### src/rtl/hls_run_pkg.sv
// Shared types and defaults for the HLS run sequencer and related harness blocks.
package hls_run_pkg;

  typedef enum logic [2:0] {
    StIdle,
    StDrst,
    StStart,
    StWait,
    StReport,
    StFin
  } run_state_e;

  localparam int unsigned DefaultTimeout = 200000000;
  localparam int unsigned DefaultCycW    = 32;
  localparam int unsigned DefaultRunW    = 8;

  typedef struct packed {
    logic [DefaultRunW-1:0] idx;
    logic [DefaultCycW-1:0] cycles;
    logic                   timeout;
  } run_result_t;

endpackage

### src/rtl/hls_run_watchdog.sv
// Loadable, saturating cycle counter with a compare-to-TIMEOUT flag.
module hls_run_watchdog
  import hls_run_pkg::*;
#(
  parameter int unsigned CYC_W   = 32,
  parameter int unsigned TIMEOUT = DefaultTimeout
) (
  input  logic             clk_i,
  input  logic             rst_i,
  input  logic             load_i,
  input  logic             inc_i,
  output logic [CYC_W-1:0] count_o,
  output logic             hit_o
);

  logic [CYC_W-1:0] count_d, count_q;

  always_comb begin
    count_d = count_q;
    if (load_i) begin
      count_d = CYC_W'(1);
    end else if (inc_i && (count_q != '1)) begin
      count_d = count_q + CYC_W'(1);
    end
  end

  always_ff @(posedge clk_i) begin
    if (rst_i) begin
      count_q <= '0;
    end else begin
      count_q <= count_d;
    end
  end

  assign count_o = count_q;
  assign hit_o   = (count_q == CYC_W'(TIMEOUT));

endmodule

### src/rtl/hls_run_sequencer.sv
// Sequences N back-to-back runs of an HLS accelerator: DUT reset, start, wait, report.
// Optional per-sequence min/max/sum statistics when HLS_RUN_SEQ_STATS_EN is defined.
module hls_run_sequencer
  import hls_run_pkg::*;
#(
  parameter int unsigned CYC_W      = 32,
  parameter int unsigned RUN_W      = 8,
  parameter int unsigned TIMEOUT    = DefaultTimeout,
  parameter int unsigned RST_CYCLES = 2
) (
  input  logic                   clock,
  input  logic                   reset,
  input  logic                   go,
  input  logic [RUN_W-1:0]       num_runs,
  output logic                   dut_reset,
  output logic                   dut_start,
  input  logic                   dut_done,
  output logic                   run_valid,
  output logic [RUN_W-1:0]       run_idx,
  output logic [CYC_W-1:0]       run_cycles,
  output logic                   run_timeout,
  output logic                   busy,
  output logic                   seq_done,
  output logic                   seq_aborted
`ifdef HLS_RUN_SEQ_STATS_EN
  ,
  output logic [CYC_W-1:0]       stat_min,
  output logic [CYC_W-1:0]       stat_max,
  output logic [CYC_W+RUN_W-1:0] stat_sum
`endif
);

  localparam int unsigned RstW = (RST_CYCLES > 1) ? $clog2(RST_CYCLES) : 1;

  run_state_e       state_d, state_q;
  logic [RstW-1:0]  rst_cnt_d, rst_cnt_q;
  logic [RUN_W-1:0] count_d, count_q;
  logic [RUN_W-1:0] idx_d, idx_q;
  logic [RUN_W-1:0] run_idx_d, run_idx_q;
  logic [CYC_W-1:0] run_cycles_d, run_cycles_q;
  logic             run_timeout_d, run_timeout_q;
  logic             run_valid_d, run_valid_q;
  logic             dut_reset_d, dut_reset_q;
  logic             dut_start_d, dut_start_q;
  logic             busy_d, busy_q;
  logic             seq_done_d, seq_done_q;
  logic             seq_aborted_d, seq_aborted_q;

  logic             go_acc, rep, rep_to;
  logic [CYC_W-1:0] rep_cycles;
  logic [CYC_W-1:0] wd_count;
  logic             wd_hit;

  hls_run_watchdog #(
    .CYC_W  (CYC_W),
    .TIMEOUT(TIMEOUT)
  ) u_watchdog (
    .clk_i  (clock),
    .rst_i  (reset),
    .load_i (state_q == StStart),
    .inc_i  (state_q == StWait),
    .count_o(wd_count),
    .hit_o  (wd_hit)
  );

`ifdef HLS_RUN_SEQ_STATS_EN
  logic [CYC_W-1:0]       stat_min_d, stat_min_q;
  logic [CYC_W-1:0]       stat_max_d, stat_max_q;
  logic [CYC_W+RUN_W-1:0] stat_sum_d, stat_sum_q;
`endif

  always_comb begin
    state_d       = state_q;
    rst_cnt_d     = rst_cnt_q;
    count_d       = count_q;
    idx_d         = idx_q;
    run_idx_d     = run_idx_q;
    run_cycles_d  = run_cycles_q;
    run_timeout_d = run_timeout_q;
    seq_aborted_d = seq_aborted_q;
    go_acc        = 1'b0;
    rep           = 1'b0;
    rep_to        = 1'b0;
    rep_cycles    = '0;

    case (state_q)
      StIdle: begin
        if (go) begin
          go_acc        = 1'b1;
          seq_aborted_d = 1'b0;
          if (num_runs != '0) begin
            count_d   = num_runs;
            idx_d     = '0;
            run_idx_d = '0;
            rst_cnt_d = '0;
            state_d   = StDrst;
          end else begin
            state_d = StFin;
          end
        end
      end
      StDrst: begin
        if (rst_cnt_q == RstW'(RST_CYCLES - 1)) begin
          state_d = StStart;
        end else begin
          rst_cnt_d = rst_cnt_q + RstW'(1);
        end
      end
      StStart: begin
        if (dut_done) begin
          rep        = 1'b1;
          rep_cycles = CYC_W'(1);
        end else begin
          state_d = StWait;
        end
      end
      StWait: begin
        // Done takes priority over a coincident watchdog hit.
        if (dut_done) begin
          rep        = 1'b1;
          rep_cycles = wd_count + CYC_W'(1);
        end else if (wd_hit) begin
          rep        = 1'b1;
          rep_to     = 1'b1;
          rep_cycles = CYC_W'(TIMEOUT);
        end
      end
      StReport: begin
        if (run_timeout_q || (idx_q == count_q - RUN_W'(1))) begin
          state_d = StFin;
        end else begin
          idx_d     = idx_q + RUN_W'(1);
          rst_cnt_d = '0;
          state_d   = StDrst;
        end
      end
      StFin: begin
        state_d = StIdle;
      end
      default: begin
        state_d = StIdle;
      end
    endcase

    if (rep) begin
      state_d       = StReport;
      run_idx_d     = idx_q;
      run_cycles_d  = rep_cycles;
      run_timeout_d = rep_to;
      if (rep_to) begin
        seq_aborted_d = 1'b1;
      end
    end

`ifdef HLS_RUN_SEQ_STATS_EN
    stat_min_d = stat_min_q;
    stat_max_d = stat_max_q;
    stat_sum_d = stat_sum_q;
    if (go_acc) begin
      stat_min_d = '1;
      stat_max_d = '0;
      stat_sum_d = '0;
    end else if (rep && !rep_to) begin
      if (rep_cycles < stat_min_q) stat_min_d = rep_cycles;
      if (rep_cycles > stat_max_q) stat_max_d = rep_cycles;
      stat_sum_d = stat_sum_q + {{RUN_W{1'b0}}, rep_cycles};
    end
`endif

    // Outputs are registered and track the state being entered.
    dut_reset_d = (state_d == StIdle) || (state_d == StDrst);
    dut_start_d = (state_d == StStart);
    run_valid_d = (state_d == StReport);
    seq_done_d  = (state_d == StFin);
    busy_d      = (state_d != StIdle);
  end

  always_ff @(posedge clock) begin
    if (reset) begin
      state_q       <= StIdle;
      rst_cnt_q     <= '0;
      count_q       <= '0;
      idx_q         <= '0;
      run_idx_q     <= '0;
      run_cycles_q  <= '0;
      run_timeout_q <= 1'b0;
      run_valid_q   <= 1'b0;
      dut_reset_q   <= 1'b1;
      dut_start_q   <= 1'b0;
      busy_q        <= 1'b0;
      seq_done_q    <= 1'b0;
      seq_aborted_q <= 1'b0;
`ifdef HLS_RUN_SEQ_STATS_EN
      stat_min_q    <= '1;
      stat_max_q    <= '0;
      stat_sum_q    <= '0;
`endif
    end else begin
      state_q       <= state_d;
      rst_cnt_q     <= rst_cnt_d;
      count_q       <= count_d;
      idx_q         <= idx_d;
      run_idx_q     <= run_idx_d;
      run_cycles_q  <= run_cycles_d;
      run_timeout_q <= run_timeout_d;
      run_valid_q   <= run_valid_d;
      dut_reset_q   <= dut_reset_d;
      dut_start_q   <= dut_start_d;
      busy_q        <= busy_d;
      seq_done_q    <= seq_done_d;
      seq_aborted_q <= seq_aborted_d;
`ifdef HLS_RUN_SEQ_STATS_EN
      stat_min_q    <= stat_min_d;
      stat_max_q    <= stat_max_d;
      stat_sum_q    <= stat_sum_d;
`endif
    end
  end

  assign dut_reset   = dut_reset_q;
  assign dut_start   = dut_start_q;
  assign run_valid   = run_valid_q;
  assign run_idx     = run_idx_q;
  assign run_cycles  = run_cycles_q;
  assign run_timeout = run_timeout_q;
  assign busy        = busy_q;
  assign seq_done    = seq_done_q;
  assign seq_aborted = seq_aborted_q;
`ifdef HLS_RUN_SEQ_STATS_EN
  assign stat_min    = stat_min_q;
  assign stat_max    = stat_max_q;
  assign stat_sum    = stat_sum_q;
`endif

endmodule
### config.mk
export PLATFORM = ihp-sg13g2
export DESIGN_NAME = hls_run_sequencer
export DESIGN_NICKNAME = d
export VERILOG_FILES = /design/src/rtl/hls_run_pkg.sv /design/src/rtl/hls_run_watchdog.sv /design/src/rtl/hls_run_sequencer.sv
export SDC_FILE = /design/constraint.sdc
export NUM_CORES = 1
export LEC_CHECK = 0
export ABC_AREA = 1
export BUFFER_PORTS_ARGS = -buffer_cell sg13g2_buf_2
export CAP_MARGIN = 5
export CORE_MARGIN = 20
export CORE_UTILIZATION = 50
export CTS_BUF_LIST = sg13g2_buf_16
export CTS_CLUSTER_SIZE = 6
export DETAILED_ROUTE_END_ITERATION = 12
export PLACE_DENSITY = 0.81
export SYNTH_ARGS = -nofsm -noshare
export SYNTH_HDL_FRONTEND = slang
export SYNTH_SLANG_ARGS = --single-unit
export TNS_END_PERCENT = 1
### constraint.sdc
create_clock -name clock -period 2.7 [get_ports clock]
set_clock_uncertainty 0.15 [all_clocks]
set_input_delay 0.27 -clock clock [delete_from_list [all_inputs] [get_ports clock]]
set_output_delay 0.27 -clock clock [all_outputs]
set_load 0.05 [all_outputs]
==> results of run 1 <==
worst max path at each step:
stage                                      from                      to
final                     u_watchdog.count_o[0]   u_watchdog.count_o[3]
after detailed placement  u_watchdog.count_o[0]  u_watchdog.count_o[18]
after global placement    u_watchdog.count_o[0]  u_watchdog.count_o[18]
after floorplan           u_watchdog.count_o[2]  u_watchdog.count_o[28]
after CTS                 u_watchdog.count_o[0]  u_watchdog.count_o[21]
after global routing      u_watchdog.count_o[0]  u_watchdog.count_o[21]
flip-flops by register name, summed over array words and instances, names as in the netlist:
signal              cells
u_watchdog.count_o     32
run_cycles             32
dut_start               1
rst_cnt_q               1
run_timeout             1
seq_done                1
dut_reset               1
state_q                 3
count_q                 8
run_valid               1
run_idx                 8
seq_aborted             1
idx_q                   8
busy                    1
stage by stage:
stage                     cells  TNS, ps
after global routing        833   -49.57
final                       833        0
after floorplan             730        0
after global placement      797        0
after CTS                   827        0
after detailed placement    797        0
cell usage in the layout (no fill, tap or decap):
cell type,synthesis,final
a21o_1,1,1
a21oi_1,42,42
a221oi_1,2,2
a22oi_1,1,1
and2_1,4,4
buf_1,23,38
buf_16,0,17
buf_2,3,60
buf_4,0,1
buf_8,1,1
dfrbpq_1,99,99
inv_1,72,85
nand2_1,116,116
nand2_2,3,3
nand2b_1,10,10
nand3_1,27,27
nand3b_1,11,11
nand4_1,14,14
nor2_1,95,95
nor2b_1,4,4
nor2b_2,1,1
nor3_1,16,15
nor3_2,7,8
nor4_1,7,7
o21ai_1,49,49
tiehi,1,99
xnor2_1,17,17
xor2_1,6,6
cells by family after synthesis:
family                    count (synthesis)  share of synthesized area
and+or+nand+nor                         315                     0.2812
xor gates and xnor gates                 23                    0.03593
buffers and inverters                    99                    0.06561
AOI/OAI and AO/OA                        95                    0.09451
DFF                                      99                     0.5220
other                                     1                  0.0007811
cells in the mapped netlist (all sizes together):
library cell  count
a21o              1
a22oi             1
a21oi            42
xnor2            17
dfrbpq           99
nand3            27
nor4              7
o21ai            49
a221oi            2
nand3b           11
tiehi             1
xor2              6
nand2           119
nand4            14
nor2b             5
inv              72
nor2             95
nand2b           10
buf              27
and2              4
nor3             23
routing by layer:
| metal | part of all wire | up-vias | track usage |
|---|---|---|---|
| Metal5 | 0.00027 | - | 0 |
| Metal4 | 0.050 | 4 | 0.001754 |
| Metal3 | 0.41 | 163 | 0.1167 |
| Metal2 | 0.54 | 2063 | 0.2139 |
| Metal1 | - | 2409 | - |
worst max-delay path, delay by kind of cell, from the launching register on:
kind,cells,cell delay [ps]
flip-flops,1,220
buffers and inverters,3,410
AND/OR/NAND/NOR,12,1660
layout make-up:
| cell class | instances | area, µm² | area share |
|---|---|---|---|
| sequential | 99 | 4850 | 0.4220 |
| multi-input combinational | 433 | 3832 | 0.3334 |
| timing repair buffer | 100 | 858.2 | 0.07468 |
| clock buffer | 17 | 771.1 | 0.06710 |
| tie | 99 | 718.5 | 0.06252 |
| inverter | 72 | 391.9 | 0.03410 |
| clock inverter | 13 | 70.76 | 0.006157 |
repair_timing:
| action | CTS | global route |
|---|---|---|
| setup buffers | 0 | 6 |
| hold buffers | 0 | 0 |
| endpoints found under the setup margin | 0 | 26 |
| gates resized for setup | 0 | 2 |
power breakdown:
group / switching (mW) / total (mW) / internal [mW]
clock network: 0.445 / 1.37 / 0.923
logic: 0.133 / 0.193 / 0.0596
registers: 0.0185 / 2.05 / 2.03
total: 0.597 / 3.61 / 3.02
==> impl_metrics.env, run 1 <==
export IMPL_tightest_slew_ps=331.7
export IMPL_critical_path_class="flop to flop"
export IMPL_clkLatencyLatePin_ps=220
export IMPL_r2r_end="u_watchdog.count_o[3]"
export IMPL_failed_checks="fanout limit"
export IMPL_wl_per_cell_um=22.04
export IMPL_wl_metal2_um=9929
export IMPL_dp_hpwl_um=14310
export IMPL_hold_path_class="input pin to flop"
export IMPL_reg2reg_setup_slack_ps=130
export IMPL_dr_first_iter_drc_count=254
export IMPL_num_fill_cells=939
export IMPL_yosysTopAreaCellShare=0.5220
export IMPL_synth_area_top_cells="dfrbpq_1, nand2_1, nor2_1"
export IMPL_drv_slew=0
export IMPL_rows=35
export IMPL_fp_dieW_um=176.3
export IMPL_synth_seq_cells=99
export IMPL_grt_antenna_before_repair=0
export IMPL_powerDensity_mw_per_mm2=314.5
export IMPL_setup_violations=0
export IMPL_portBuffers=58
export IMPL_worstPathMaxFanout=7
export IMPL_fmax_mhz=389.8
export IMPL_ant_nets=0
export IMPL_hold_end="run_cycles[0]"
export IMPL_final_layout_size_suffix_gt1_frac=0.1092
export IMPL_period_share=0.9502
export IMPL_num_vias=4639
export IMPL_grt_max_degree=17
export IMPL_grt_overflow_total=0
export IMPL_areaGrowthSynthToFinish_pct=23.69
export IMPL_wl_metal4_um=921
export IMPL_finalHoldViolations=0
export IMPL_cts_sinks=99
export IMPL_p_total_mw=3.614
export IMPL_cts_buffer_depth=2
export IMPL_dr_pass1_iters=5
export IMPL_synth_largest_area_cell="dfrbpq_1"
export IMPL_ios=59
export IMPL_syn_area_per_cell_um2=14.70
export IMPL_fin_ws_ps=134.5
export IMPL_start_util=0.5170
export IMPL_grt_use_total=0.08011
export IMPL_drv_fanout=1
export IMPL_rr_startpoint="u_watchdog.count_o[0]"
export IMPL_netlist_instances=632
export IMPL_nWellTaps=0
export IMPL_htreeDepth=4
export IMPL_outcome="complete, but fails checks"
export IMPL_power_leakage_nw=461.3
export IMPL_required_ps=2640
export IMPL_placed_cell_area_mm2=0.01058
export IMPL_wirelength_um=18360
export IMPL_fin_hold_ws_ps=51.21
export IMPL_whs_path_depth=2
export IMPL_place_worst_setup_slack_ps=138.0
export IMPL_grt_pass1_wl_um=28850
export IMPL_vias_per_cell=5.569
export IMPL_yosysWarnings=1
export IMPL_syn_area_mm2=0.009292
export IMPL_drc=0
export IMPL_reg2regPathDepth=15
export IMPL_final_net_count=834
export IMPL_cts_tree="built"
export IMPL_ys_types=26
export IMPL_end_kind="flop"
export IMPL_vdd_drop_max_v=0.01009
export IMPL_hold_start="reset"
export IMPL_die_area_mm2=0.03109
export IMPL_cts_inserted_buffers=17
export IMPL_max_stage_delay_ps=220
export IMPL_path_clk_slew_ps=30
export IMPL_antenna_cells=0
export IMPL_metal3WireLength_um=7504
export IMPL_design_area_mm2=0.01149
export IMPL_utilization=0.6395
export IMPL_cap_violations=0
export IMPL_path_cells="nand2_1, nor3_2, nand4_1, nor3_2, nand4_1, buf_2, nor3_2, nand4_1, nor3_2, nand4_1, buf_1, buf_1, nand3b_1, nand2_1, nor2_1"
export IMPL_worstPathArrival_ps=2500
export IMPL_grt_pass1_vias=4555
export IMPL_cpMaxStageDelayCell="dfrbpq_1"
export IMPL_period_minus_slack_ps=2566
export IMPL_coreArea_mm2=0.01797
export IMPL_root_buffer="buf_16"
export IMPL_max_slew_margin=0.8677
export IMPL_crit_path_start_kind="flop"
export IMPL_place_gp_congestion=0.5270
export IMPL_fp_dieH_um=176.3
export IMPL_ys_seq_area_frac=0.5220
Note: power is estimated with default switching activity, not from simulation.
==> run 2: changes to the inputs <==
Settings changed: GPL_TIMING_DRIVEN set to 0.
==> run 2 against run 1 <==
The run still ends with fanout limit unresolved. Sequential share of layout area fell by 0.62 points. Via count rose by 2.3%. Non-clock buffer count rose by 19. Clock power barely moved. Maximum frequency fell by 3.4%. Die area did not move. Design area rose by 1.5%. Sequential power barely moved. Flip-flop and latch count did not move. Largest power group unchanged.
==> impl_metrics.env, run 2 (same netlist as run 1, synthesis figures left out) <==
export IMPL_outcome="complete, but fails checks"
export IMPL_crit_path_start_kind="flop"
export IMPL_r2r_end="run_cycles[30]"
export IMPL_cpMaxStageDelayCell="nand4_1"
export IMPL_clkLatencyLatePin_ps=210
export IMPL_grt_pass1_vias=4639
export IMPL_max_slew_margin=0.8882
export IMPL_antenna_cells=0
export IMPL_multi_input_area_mm2=0.003850
export IMPL_top_layer="Metal5"
export IMPL_areaGrowthSynthToFinish_pct=25.54
export IMPL_grt_use_total=0.08221
export IMPL_nWellTaps=0
export IMPL_fp_dieH_um=176.3
export IMPL_finalHoldViolations=0
export IMPL_grt_pass1_wl_um=29730
export IMPL_drc=0
export IMPL_vias_per_cell=5.573
export IMPL_powerDensity_mw_per_mm2=310.2
export IMPL_required_ps=2640
export IMPL_fmax_mhz=376.5
export IMPL_fin_hold_ws_ps=89.78
export IMPL_ant_nets=0
export IMPL_grt_overflow_total=0
export IMPL_utilization=0.6491
export IMPL_start_util=0.5170
export IMPL_reg2reg_setup_slack_ps=40
export IMPL_root_buffer="buf_16"
export IMPL_metal3WireLength_um=7584
export IMPL_wl_metal2_um=10360
export IMPL_num_vias=4748
export IMPL_endpoint="run_cycles[30]"
export IMPL_failed_checks="fanout limit"
export IMPL_grt_max_degree=17
export IMPL_dr_first_iter_drc_count=276
export IMPL_power_leakage_nw=451.3
export IMPL_max_stage_delay_ps=270
export IMPL_final_net_count=853
export IMPL_vdd_drop_max_v=0.002963
export IMPL_fp_dieW_um=176.3
export IMPL_cts_hold_buffers=0
export IMPL_final_cell_mix="nand2_1, dfrbpq_1, tiehi, nor2_1, inv_1"
export IMPL_wl_per_cell_um=22.19
export IMPL_coreArea_mm2=0.01797
export IMPL_dp_hpwl_um=15010
export IMPL_regArea_mm2=0.004850
export IMPL_worstPathArrival_ps=2600
export IMPL_critical_path_class="flop to flop"
export IMPL_path_clk_slew_ps=30
export IMPL_crit_start="u_watchdog.count_o[2]"
export IMPL_period_share=0.9836
export IMPL_path_cells="nand3_1, nor3_2, nand4_1, buf_2, nor3_2, nand4_1, nor3_2, nand4_1, nor3_2, buf_8, nand4_1, nand2_2, nand2_1, nand2_1"
export IMPL_rows=35
export IMPL_cap_violations=0
export IMPL_die_area_mm2=0.03109
export IMPL_whs_path_depth=3
export IMPL_wl_metal4_um=905
export IMPL_cts_buffer_depth=2
export IMPL_num_fill_cells=929
export IMPL_hold_path_class="input pin to flop"
export IMPL_cts_inserted_buffers=17
export IMPL_grt_antenna_before_repair=0
export IMPL_drv_fanout=1
export IMPL_reg2regPathDepth=14
export IMPL_cts_sinks=99
export IMPL_rsz0062_at_grt="yes"
export IMPL_setup_violations=0
export IMPL_p_total_mw=3.619
export IMPL_period_minus_slack_ps=2656
export IMPL_dr_pass1_iters=5
export IMPL_portBuffers=57
export IMPL_end_kind="flop"
export IMPL_wirelength_um=18910
export IMPL_htreeDepth=4
export IMPL_final_layout_size_suffix_gt1_frac=0.1150
export IMPL_final_common_cell="nand2_1"
export IMPL_drv_slew=0
export IMPL_place_gp_congestion=0.5307
export IMPL_rr_startpoint="u_watchdog.count_o[2]"
export IMPL_worstPathMaxFanout=7
export IMPL_tightest_slew_ps=280.3
export IMPL_cts_tree="built"
export IMPL_ios=59
==> run 2: cell types whose count changed in the layout (fill, tap and decap cells not counted), sizes merged <==
cell | previous run | this run
buf | 117 | 136
==> run 2: worst min path at each step <==
stage              startpoint              to  slack (ps)
3_3_place_gp   run_cycles[10]  run_cycles[10]         130
2_1_floorplan      count_q[7]      count_q[7]         120
3_5_place_dp   run_cycles[10]  run_cycles[10]         130
4_1_cts           num_runs[5]      count_q[5]          60
5_1_grt           num_runs[5]      count_q[5]          80
6_report          num_runs[5]      count_q[5]          90
==> run 2: routing by layer <==
layer | global-route usage | up-vias
Metal3 | 0.1185 | 165
Metal1 | - | 2462
Metal2 | 0.2230 | 2114
Metal4 | 0 | 7
Metal5 | 0 | -
==> run 2: through the flow <==
step	instance area [µm²]	setup slack, ps	setup TNS, ps	std cells
floorplan	10000	513.8	0	730
global placement	10520	60.98	0	787
detailed placement	10690	-98.22	-1490	810
CTS	11570	-7.228	-7.228	844
global route	11660	-63.42	-300.3	852
finish	11660	44.30	0	852
==> run 2: cell type report <==
class / count / area share
sequential: 99 / 0.4158
multi-input combinational: 433 / 0.3301
inverter: 72 / 0.03360
timing repair buffer: 92 / 0.06813
clock inverter: 13 / 0.006066
tie: 99 / 0.06160
buffer: 27 / 0.01867
clock buffer: 17 / 0.06611
==> run 2: timing repair <==
action / in CTS / in global routing
pin swaps: 3 / 9
endpoints found under the setup margin: 31 / 38
setup buffers: 4 / 8
resized for setup: 0 / 6
==> run 2: power breakdown <==
part	internal, mW	switching, mW	total (mW)
registers	2.03	0.0168	2.05
clock network	0.923	0.445	1.37
logic	0.0627	0.136	0.199
==> run 2: worst max-delay path, delay by kind of cell (launching register included) <==
kind                   cells  cell delay, ps
buffers and inverters      2             240
AND/OR/NAND/NOR           12            1920
flip-flops                 1             240
==> run 3: changes to the inputs <==
Settings changed: CORE_UTILIZATION 50 to 59, MAX_ROUTING_LAYER set to Metal4, PLACE_DENSITY 0.81 to 0.92.
==> run 3 against run 2 <==
Sequential power about the same. Core utilization rose by 12 points. Clock-buffer cell count did not move. The flow finishes with violations (fanout limit, setup timing). Cell count is 0.35% higher. Critical endpoint is now u_watchdog.count_o[21]. Design area increased by 0.39%. Worst hold slack improved by 4.4 ps. Maximum frequency down 2.3%. First-iteration DRC count rose by 64%.
==> impl_metrics.env, run 3 (same netlist as run 1, synthesis figures left out) <==
export IMPL_wl_per_cell_um=24.77
export IMPL_rows=32
export IMPL_dp_hpwl_um=15180
export IMPL_ios=59
export IMPL_hold_path_class="input pin to flop"
export IMPL_cts_hold_buffers=0
export IMPL_final_layout_size_suffix_gt1_frac=0.1228
export IMPL_place_gp_congestion=0.6373
export IMPL_grt_max_degree=17
export IMPL_fp_dieW_um=165.5
export IMPL_grt_antenna_before_repair=0
export IMPL_htreeDepth=4
export IMPL_drv_slew=0
export IMPL_fp_dieH_um=165.5
export IMPL_end_kind="flop"
export IMPL_num_fill_cells=567
export IMPL_die_area_mm2=0.02739
export IMPL_ant_nets=0
export IMPL_tightest_slew_ps=339.0
export IMPL_final_cell_count_no_fill=855
export IMPL_vias_per_cell=6.011
export IMPL_coreArea_mm2=0.01515
export IMPL_final_net_count=856
export IMPL_multi_input_area_mm2=0.003850
export IMPL_cts_buffer_depth=2
export IMPL_nWellTaps=0
export IMPL_dr_pass1_iters=4
export IMPL_vdd_drop_max_v=0.01635
export IMPL_fmax_mhz=368.0
export IMPL_final_cell_mix="nand2_1, tiehi, dfrbpq_1, nor2_1, inv_1"
export IMPL_path_clk_slew_ps=30
export IMPL_metal3WireLength_um=7849
export IMPL_power_leakage_nw=300.9
export IMPL_powerDensity_mw_per_mm2=310.7
export IMPL_grt_use_total=0.1391
export IMPL_cts_inserted_buffers=17
export IMPL_areaGrowthSynthToFinish_pct=26.03
export IMPL_portBuffers=57
export IMPL_p_total_mw=3.638
export IMPL_rsz0062_at_grt="yes"
export IMPL_antenna_cells=0
export IMPL_cap_violations=0
export IMPL_worstPathMaxFanout=8
export IMPL_critical_path_class="flop to flop"
export IMPL_period_minus_slack_ps=2717
export IMPL_dr_first_iter_drc_count=452
export IMPL_wirelength_um=21180
export IMPL_outcome="complete, but fails checks"
export IMPL_period_share=1.006
export IMPL_drc=0
export IMPL_dpl_cell_count=810
export IMPL_crit_path_start_kind="flop"
export IMPL_grt_overflow_total=0
export IMPL_final_common_cell="nand2_1"
export IMPL_wl_metal4_um=2108
export IMPL_regArea_mm2=0.004854
export IMPL_setup_violations=5
export IMPL_wl_metal2_um=11220
export IMPL_grt_pass1_wl_um=31230
export IMPL_grt_pass1_vias=4726
export IMPL_drv_fanout=1
export IMPL_max_slew_margin=0.8648
export IMPL_failed_checks="fanout limit, setup timing"
export IMPL_start_util=0.6131
export IMPL_cts_tree="built"
export IMPL_root_buffer="buf_16"
export IMPL_cts_sinks=99
export IMPL_required_ps=2640
export IMPL_clkLatencyLatePin_ps=220
export IMPL_fin_ws_ps=-17.23
export IMPL_finalHoldViolations=0
export IMPL_num_vias=5139
export IMPL_worstPathArrival_ps=2660
==> run 3: cell types whose count changed in the layout (fill, tap and decap cells not counted), sizes merged <==
cell	previous run	this run
buf	136	139
==> run 3: where the power goes <==
| part | internal (mW) | switching, mW | total, mW |
|---|---|---|---|
| clock network | 0.923 | 0.451 | 1.37 |
| registers | 2.03 | 0.0187 | 2.05 |
| logic | 0.0630 | 0.147 | 0.210 |
==> run 3: final cells by class <==
class | count | area share
Inverter | 72 | 0.03362
Clock inverter | 13 | 0.006043
Multi-Input combinational cell | 433 | 0.3288
Clock buffer | 17 | 0.06585
Sequential cell | 99 | 0.4145
Tie cell | 99 | 0.06136
Buffer | 27 | 0.01875
Timing Repair Buffer | 95 | 0.07112
==> run 3: timing repair <==
item | in CTS | in global routing
resized for setup | 2 | 14
endpoints found under the hold margin | 0 | 0
pin swaps | 3 | 12
setup buffers | 5 | 10
endpoints found under the setup margin | 32 | 59
==> run 3: path summary, 6_finish.rpt <==
kind	endpoint	slack, ps	cells after the start	startpoint
worst min-delay path	count_q[5]	90	3	num_runs[5]
worst max register to register	u_watchdog.count_o[21]	-20	15	u_watchdog.count_o[1]
worst max-delay path	u_watchdog.count_o[21]	-20	15	u_watchdog.count_o[1]
worst min register to register	run_cycles[13]	140	2	run_cycles[13]
==> run 3: stage by stage <==
| stage | hold WS [ps] | util | worst slack (ps) | setup TNS (ps) | instance area (µm²) |
|---|---|---|---|---|---|
| 2_1_floorplan | 123.6 | - | 513.8 | 0 | 10000 |
| 3_3_place_gp | 129.1 | 0.6942 | 95.27 | 0 | 10520 |
| 3_5_place_dp | 131.0 | 0.7052 | -107.8 | -1363 | 10690 |
| 4_1_cts | 78.59 | 0.7648 | 31.93 | 0 | 11590 |
| 5_1_grt | 66.29 | 0.7727 | -159.2 | -3166 | 11710 |
| 6_report | 94.19 | 0.7727 | -17.23 | -35.87 | 11710 |
==> run 3: per-layer routing <==
layer / track usage / part of all wire / vias to the layer above
Metal2: 0.2826 / 0.53 / 2306
Metal1: - / - / 2460
Metal5: - / 0 / -
Metal4: 0.005202 / 0.10 / 0
Metal3: 0.1316 / 0.37 / 373
==> run 3: critical path, cell delays in order, from the launching register on <==
cell and delay, ps:
dfrbpq_1 230, nand2_2 120, nor3_2 130, nand4_1 230, nor3_2 160, nand4_1 210, nor3_2 200, nand4_1 170
nor3_2 200, nand3_1 170, nor2_1 140, nor2_2 100, buf_2 100, buf_2 130, nor2_1 90, nor2_1 60
